[config.mk]
export PLATFORM = ihp-sg13g2
export DESIGN_NAME = ar_fifo_arbiter
export DESIGN_NICKNAME = d
export VERILOG_FILES = /design/src/rtl/ar_fifo_pkg.sv /design/src/rtl/ar_fifo_arbiter_rr_arbiter2.sv /design/src/rtl/ar_fifo_arbiter.sv
export SDC_FILE = /design/constraint.sdc
export NUM_CORES = 1
export LEC_CHECK = 0
export ABC_AREA = 1
export BUFFER_PORTS_ARGS = -buffer_cell sg13g2_buf_2
export CAP_MARGIN = 20
export CORE_MARGIN = 20
export CORE_UTILIZATION = 44
export DETAILED_ROUTE_END_ITERATION = 10
export GPL_ROUTABILITY_DRIVEN = 0
export HOLD_SLACK_MARGIN = 0.15
export PLACE_DENSITY = 0.86
export RECOVER_POWER = 50
export SYNTH_ARGS = -nofsm -noshare
export SYNTH_HDL_FRONTEND = slang
export SYNTH_SLANG_ARGS = --single-unit
[constraint.sdc]
create_clock -name clk -period 1.4 [get_ports clk]
set_clock_uncertainty 0.15 [all_clocks]
set_input_delay 0.28 -clock clk [delete_from_list [all_inputs] [get_ports clk]]
set_output_delay 0.28 -clock clk [all_outputs]
set_load 0.01 [all_outputs]
[src/rtl/ar_fifo_pkg.sv]
// Shared types and constants for the AR arbiter and its FIFO-side payload.
// The AR request struct is packed MSB-first to match the 49-bit FIFO word.
package ar_fifo_pkg;

    localparam int NUM_MASTERS = 2;
    localparam int MASTER_ID_W = 4;
    localparam int SLAVE_ID_W  = 8;

    typedef struct packed {
        logic [SLAVE_ID_W-1:0] id;
        logic [31:0]           addr;
        logic [3:0]            len;
        logic [2:0]            size;
        logic [1:0]            burst;
    } ar_req_t;

    localparam int AR_REQ_W = $bits(ar_req_t);

    typedef enum logic {
        IDLE = 1'b0,
        PUSH = 1'b1
    } state_t;

endpackage

[src/rtl/ar_fifo_arbiter_rr_arbiter2.sv]
// Two-input round-robin grant: when both request, the one not granted last wins.
// Pure combinational; the caller owns the last-grant register.
module rr_arbiter2
    import ar_fifo_pkg::*;
(
    input  logic [NUM_MASTERS-1:0] i_req,
    input  logic                   i_last_grant,
    output logic [NUM_MASTERS-1:0] o_grant,
    output logic                   o_grant_idx,
    output logic                   o_valid
);

    always_comb begin
        o_grant_idx = 1'b0;
        o_valid     = |i_req;
        if (&i_req) begin
            o_grant_idx = ~i_last_grant;
        end else if (i_req[1]) begin
            o_grant_idx = 1'b1;
        end
        o_grant = 2'b00;
        if (o_valid) begin
            o_grant = o_grant_idx ? 2'b10 : 2'b01;
        end
    end

endmodule

[src/rtl/ar_fifo_arbiter.sv]
// Two-master AXI AR arbiter feeding the AR clock-crossing FIFO write side.
// One staging register, per-master outstanding-burst caps, round-robin grant.
//
// state | meaning
// IDLE  | staging empty, accept straight into staging
// PUSH  | staging full, pushing to FIFO; reload on the same drain cycle
module ar_fifo_arbiter
    import ar_fifo_pkg::*;
#(
    parameter int MAX_OUTSTANDING = 4,
    parameter int CNT_W           = $clog2(MAX_OUTSTANDING + 1)
) (
    input  logic                   clk,
    input  logic                   rst,
    input  logic [NUM_MASTERS-1:0] arvalid_m,
    output logic [NUM_MASTERS-1:0] arready_m,
    input  logic [MASTER_ID_W-1:0] arid_m0,
    input  logic [MASTER_ID_W-1:0] arid_m1,
    input  logic [31:0]            araddr_m0,
    input  logic [31:0]            araddr_m1,
    input  logic [3:0]             arlen_m0,
    input  logic [3:0]             arlen_m1,
    input  logic [2:0]             arsize_m0,
    input  logic [2:0]             arsize_m1,
    input  logic [1:0]             arburst_m0,
    input  logic [1:0]             arburst_m1,
    output logic                   fifo_wpush,
    output logic [AR_REQ_W-1:0]    fifo_wdata,
    input  logic                   fifo_wfull,
    input  logic                   rdone,
    input  logic                   rdone_master,
    output logic                   busy
);

    state_t                   r_state;
    state_t                   w_state_nxt;
    ar_req_t                  r_stage;
    ar_req_t                  w_win_req;
    logic                     r_last_grant;
    logic [CNT_W-1:0]         r_cnt [NUM_MASTERS];

    logic [NUM_MASTERS-1:0]   w_elig;
    logic [NUM_MASTERS-1:0]   w_grant;
    logic                     w_grant_idx;
    logic                     w_any;
    logic                     w_accept;
    logic                     w_drain;
    logic [NUM_MASTERS-1:0]   w_inc;
    logic [NUM_MASTERS-1:0]   w_dec;

    always_comb begin
        w_elig = '0;
        for (int i = 0; i < NUM_MASTERS; i++) begin
            w_elig[i] = arvalid_m[i] && (r_cnt[i] < CNT_W'(MAX_OUTSTANDING));
        end
    end

    rr_arbiter2 u_rr (
        .i_req        (w_elig),
        .i_last_grant (r_last_grant),
        .o_grant      (w_grant),
        .o_grant_idx  (w_grant_idx),
        .o_valid      (w_any)
    );

    always_comb begin
        w_state_nxt = r_state;
        w_accept    = 1'b0;
        w_drain     = 1'b0;
        case (r_state)
            IDLE: begin
                w_accept = w_any;
                if (w_accept) begin
                    w_state_nxt = PUSH;
                end
            end
            PUSH: begin
                w_drain  = ~fifo_wfull;
                w_accept = w_drain && w_any;
                if (w_drain && !w_accept) begin
                    w_state_nxt = IDLE;
                end
            end
            default: w_state_nxt = IDLE;
        endcase
    end

    // Upper ID bits carry the master index so the R path can route responses back.
    always_comb begin
        w_win_req = '0;
        if (w_grant_idx) begin
            w_win_req.id    = {3'b000, 1'b1, arid_m1};
            w_win_req.addr  = araddr_m1;
            w_win_req.len   = arlen_m1;
            w_win_req.size  = arsize_m1;
            w_win_req.burst = arburst_m1;
        end else begin
            w_win_req.id    = {3'b000, 1'b0, arid_m0};
            w_win_req.addr  = araddr_m0;
            w_win_req.len   = arlen_m0;
            w_win_req.size  = arsize_m0;
            w_win_req.burst = arburst_m0;
        end
    end

    always_comb begin
        w_inc = '0;
        w_dec = '0;
        for (int i = 0; i < NUM_MASTERS; i++) begin
            w_inc[i] = w_accept && (w_grant_idx == 1'(i));
            w_dec[i] = rdone && (rdone_master == 1'(i));
        end
    end

    always_ff @(posedge clk) begin
        if (rst) begin
            r_state      <= IDLE;
            r_stage      <= '0;
            r_last_grant <= 1'b1;
            for (int i = 0; i < NUM_MASTERS; i++) begin
                r_cnt[i] <= '0;
            end
        end else begin
            r_state <= w_state_nxt;
            if (w_accept) begin
                r_stage      <= w_win_req;
                r_last_grant <= w_grant_idx;
            end
            // Simultaneous accept and completion leave the count unchanged; underflow saturates.
            for (int i = 0; i < NUM_MASTERS; i++) begin
                if (w_inc[i] && !w_dec[i]) begin
                    r_cnt[i] <= r_cnt[i] + 1'b1;
                end else if (w_dec[i] && !w_inc[i] && (r_cnt[i] != '0)) begin
                    r_cnt[i] <= r_cnt[i] - 1'b1;
                end
            end
        end
    end

    assign arready_m  = w_accept ? w_grant : '0;
    assign fifo_wpush = (r_state == PUSH);
    assign busy       = (r_state == PUSH);
    assign fifo_wdata = fifo_wpush ? r_stage : '0;

`ifndef SYNTHESIS
    always @(posedge clk) begin
        if (!rst) begin
            for (int i = 0; i < NUM_MASTERS; i++) begin
                assert (!(w_dec[i] && !w_inc[i] && (r_cnt[i] == '0)))
                    else $error("ar_fifo_arbiter: rdone for master %0d with no bursts outstanding", i);
            end
        end
    end
`endif

endmodule

Yosys cells after proc, flatten, opt, wreduce, memory -nomap -nowiden
Memories as Yosys holds them, arrays and structs flattened.
Cells that the tools add are included.
{"block": "op_classes", "add_sub_neg": 4, "n_mul": 0, "div_mod_pow": 0, "n_lt_le_gt_ge": 2, "eq_ne": 0, "n_shift": 0, "n_mux": 31, "bitwise_logic": 9, "reduce_logical": 23}
{"operator": "$mux W49", "n": 1}
{"operator": "$mux W46", "n": 1}
{"operator": "$mux W1", "n": 20}
{"operator": "$logic_and A1 B1 Y1", "n": 14}
{"operator": "$mux W3", "n": 4}
{"operator": "$add A3 B1 Y3 const B", "n": 2}
{"operator": "$lt A3 B3 Y1 const B", "n": 2}
{"operator": "$mux W2", "n": 3}
{"operator": "$reduce_bool A3 Y1", "n": 2}
{"operator": "$sub A3 B1 Y3 const B", "n": 2}
{"operator": "$logic_not A1 Y1", "n": 5}
{"operator": "$not A1 Y1", "n": 5}
{"operator": "$or A1 B1 Y1", "n": 4}
{"operator": "$pmux W1 S2", "n": 2}
{"operator": "$reduce_and A2 Y1", "n": 1}
{"operator": "$reduce_or A2 Y1", "n": 1}
{"block": "totals", "register_bits": 51, "latchBits": 0, "ramBits": 6, "romBits": 0, "input_bits": 97, "output_inout_bits": 53, "wordCells": 77, "mem_count": 1}
{"name": "r_cnt", "words": 2, "width": 3, "read_ports": 2, "rd_clocked_by_memory_dff": 0, "wr": 2, "line": "ar_fifo_arbiter.sv:40", "text": "logic [CNT_W-1:0] r_cnt [NUM_MASTERS];"}

Logic depth before layout (Yosys ltp)
An unclocked memory read counts as a cell.
{"block": "depth", "word_depth": 15, "mapped_depth": 10, "ltp_nobuf": 10}

Modules after synthesis
From an unflattened synthesis, not the netlist that was laid out.
{"block": "unflattened", "cells_unflattened": 392, "hier_area_um2": 5392.4}
{"module": "ar_fifo_arbiter", "instances": 1, "cells_each": 385, "area_each_um2": 5319.9}
{"module": "rr_arbiter2", "instances": 1, "cells_each": 7, "area_each_um2": 72.6}

Least setup slack after synthesis
Ideal clock, no wire load.
{"block": "synth_path", "kind": "in2out", "from": "input arvalid_m[1]", "to": "output arready_m[1]", "arrival_time_ns": 0.837, "required_time_ns": 0.970, "path_slack_ns": 0.133, "path_stages": 6, "cell_sequence": "nand2_2 > inv_2 > nand3_1 > inv_2 > buf_8 > buf_16"}
{"block": "synth_via", "elab_chain_len": 6, "word_cells_on_any_way": 10, "cone_classes": "mux (6); reduce/logical (4)"}
{"item": "start, declared", "line": "ar_fifo_arbiter.sv:15", "text": "input logic [NUM_MASTERS-1:0] arvalid_m,"}
{"item": "$logic_and A1 B1 Y1 *", "line": "ar_fifo_arbiter.sv:54", "text": "w_elig[i] = arvalid_m[i] && (r_cnt[i] < CNT_W'(MAX_OUTSTANDING));"}
{"item": "$mux W1 or $reduce_and A2 Y1 (tied branches)", "line": "ar_fifo_arbiter_rr_arbiter2.sv:18, ar_fifo_arbiter_rr_arbiter2.sv:16"}
{"item": "$mux W1", "line": "ar_fifo_arbiter_rr_arbiter2.sv:16", "text": "if (&i_req) begin"}
{"item": "$mux W2", "line": "ar_fifo_arbiter_rr_arbiter2.sv:23", "text": "o_grant = o_grant_idx ? 2'b10 : 2'b01;"}
{"item": "$mux W2", "line": "ar_fifo_arbiter_rr_arbiter2.sv:22", "text": "if (o_valid) begin"}
{"item": "$mux W2 *", "line": "ar_fifo_arbiter.sv:140", "text": "assign arready_m = w_accept ? w_grant : '0;"}
{"item": "end, declared", "line": "ar_fifo_arbiter.sv:16", "text": "output logic [NUM_MASTERS-1:0] arready_m,"}
Mark *: on every way between the ends. The rest lies on a longest branch, timed or not.

Final worst setup path
{"block": "layout_path", "from": "register r_state, in the netlist busy", "to": "output fifo_wdata[38]"}
{"block": "layout_via", "elab_chain_len": 1}
{"item": "start, declared", "line": "ar_fifo_arbiter.sv:35", "text": "state_t r_state;"}
{"item": "start signal, assigned", "line": "ar_fifo_arbiter.sv:124", "text": "r_state <= w_state_nxt;"}
{"item": "$mux W49", "line": "ar_fifo_arbiter.sv:143", "text": "assign fifo_wdata = fifo_wpush ? r_stage : '0;"}
{"item": "end, declared", "line": "ar_fifo_arbiter.sv:28", "text": "output logic [AR_REQ_W-1:0] fifo_wdata,"}
Every way passes these cells.

==> results.cfg <==
[sta]
postLayoutSetupSlackWorst_ns = 0.0642
layout_min_cycle_time_ns = 1.34
drv_fanout = 0
hold_violations = 0
drv_slew = 0
tightest_slew_ns = 0.175
setup_viol = 0
slew_headroom_pct = 93.0
hold_ws_ns = 0.153
fmax_ghz = 0.749
rsz0062_at_grt = yes
min_period_over_period_pct = 95.4

[floorplanning]
pin_count = 150
start_util_pct = 45.2
die_h_um = 152
rows = 29
well_tap_count = 0
core_um2 = 12300
die-width_um = 152
fp.dieArea_um2 = 23300

[detailed_routing]
finalWirelength_um = 17500
firstDrtPassIters = 4
vias = 3755
drcViolationCount = 0
metal2Wirelength_um = 10100
wl_metal3_um = 6320
wl_metal4_um = 1080
ant_nets = 0
wl_per_cell_um = 24.3
first_iter_violations = 285
avgViaCountPerCell = 5.24

[clocking]
clock_sinks = 54
clk_pin_slew_ns = 0.05
cts_buffer_depth = 2
cts_root_buf = buf_4
h-tree-depth = 3
clk_latency_ns = 0.23
cts_made_buffers = 9
cts_tree = done

[synthesis]
synth_cells = 388
synth_cell_types = 26
yosysWarnings = 1
syn_area_per_cell_um2 = 14.3
synth_area_um2 = 5570
yosysSeqAreaShare_pct = 47.5
synth-seq-cells = 54

[global_routing]
grt_pass1_vias = 3694
grt_max_degree = 9
grt_use_total_pct = 9.89
antenna_found_initial = 0
grt_pass1_wl_um = 26100
overflow = 0

[placement]
pre_cts_slack_ns = 0.0325
hpwl_um = 12300
port_buffers = 146

[worst_setup_path]
crit_path_end_kind = output pin
cp_max_fo = 8
critPathKind = register to output pin
cp.required_ns = 0.97
cp_slowest_cell = dfrbpq_2
critPathMaxStageDelay_ns = 0.25
cp-start-kind = register
worstPathCellList = buf_8 -> buf_4 -> nand2_1 -> inv_1 -> buf_2
critical_path_arrival_ns = 0.91

[layout]
drive_gt1_share_pct = 27.1
antennaDiodeCount = 0
finalNetCount = 814
fillers = 555
synthToLayoutAreaGrowth_pct = 63.3

[power]
p_per_area_nw_per_um2 = 440
power.leakage_nw = 282
ir_drop_mv = 5.05

[min_path]
hp-class = primary input to register

[flow_run]
cap_violations = 0

[status]
status = finished, final reports clean
worst paths after layout:
kind,from,end,slack [ns],depth (start not counted)
worst min-delay path,araddr_m0[26],r_stage[35],0.15,3
worst min register to register,r_cnt[1][0],r_cnt[1][0],0.17,1
worst max register to register,busy,r_stage[35],0.12,10
worst max-delay path,busy,fifo_wdata[38],0.06,5
layout make-up:
class	instances	area (um^2)	share of cell area, %
multi-input cells	243	2110	23.2
repair buffers	292	3430	37.7
tie cells	57	414	4.55
clock inverters	2	10.9	0.120
inverters	60	343	3.77
flip-flops and latches	54	2650	29.2
clock buffers	9	131	1.44
synthesized netlist by cell type:
master / count / area [um^2]
buf_2: 5 / 45.4
o21ai_1: 1 / 9.07
a22oi_1: 45 / 488
inv_4: 2 / 21.8
a21oi_1: 54 / 490
nand2_2: 2 / 21.8
nor3_2: 1 / 16.3
tielo: 1 / 7.26
nand2_1: 113 / 820
nand2b_1: 3 / 27.2
buf_1: 14 / 102
dfrbpq_1: 54 / 2650
buf_16: 4 / 181
xnor2_1: 1 / 14.5
tiehi: 1 / 7.26
nor2_1: 7 / 50.8
a21oi_2: 1 / 14.5
buf_8: 5 / 118
inv_2: 3 / 21.8
nand3_1: 11 / 99.8
inv_1: 55 / 299
nor2b_1: 1 / 9.07
buf_4: 1 / 14.5
nor3_1: 1 / 9.07
mux2_1: 1 / 18.1
nand3b_1: 1 / 12.7
per-layer routing:
layer	track usage, %	up-vias	share of wire [%]
Metal2	28.1	1677	58
Metal3	12.7	181	36
Metal4	0.920	0	6.2
Metal1	-	1897	-
Metal5	0	-	0
report_power, final:
| part | internal, mW | switching (mW) |
|---|---|---|
| Combinational | 0.535 | 0.477 |
| Sequential | 2.34 | 0.0800 |
| Clock | 0.242 | 0.325 |
state kept, by name, indices dropped and copies added (netlist names):
name and count:
r_cnt 6, r_stage 46, busy 1, r_last_grant 1
repair_timing:
action	in CTS	in global routing
pin swaps	1	1
endpoints found under the hold margin	46	0
setup buffers	1	9
gates resized for setup	4	11
endpoints found under the setup margin	27	27
hold buffers	90	0
logic make-up after synthesis:
group	Yosys count	share of synthesized area [%]
AO/OA/AOI/OAI	101	18.0
XOR/XNOR	1	0.261
buffers and inverters	89	14.4
flip-flops	54	47.5
multiplexers	1	0.326
other	2	0.261
AND/OR/NAND/NOR	140	19.2
per-stage QoR:
step           TNS, ns  area [um^2]  util [%]  instances  total power, mW
2_1_floorplan        0         5970         -        443             2.93
3_3_place_gp         0         7340      59.6        606             3.20
3_5_place_dp         0         7340      59.6        606             3.24
4_1_cts              0         8960      72.8        708             3.96
5_1_grt        -0.0207         9090      73.8        717             4.16
6_report             0         9090      73.8        717             4.00
cells in the final DEF, fill, tap and decap left out, types with 15 or more instances in the layout:
master         Yosys  final
a22oi_1           45     45
tiehi              1     54
buf_4              1     15
nand2_1          113    112
a21oi_1           54     53
buf_1             14     31
dlygate4sd3_1      0     90
dfrbpq_1          54     51
inv_1             55     57
buf_2              5    156
critical path: cells and delay by family (launching register included):
kind                   cells  cell delay (ns)
buffers and inverters      4             0.36
DFF                        1             0.25
and+or+nand+nor            1             0.07
Note: power is estimated with default switching activity, not from simulation.
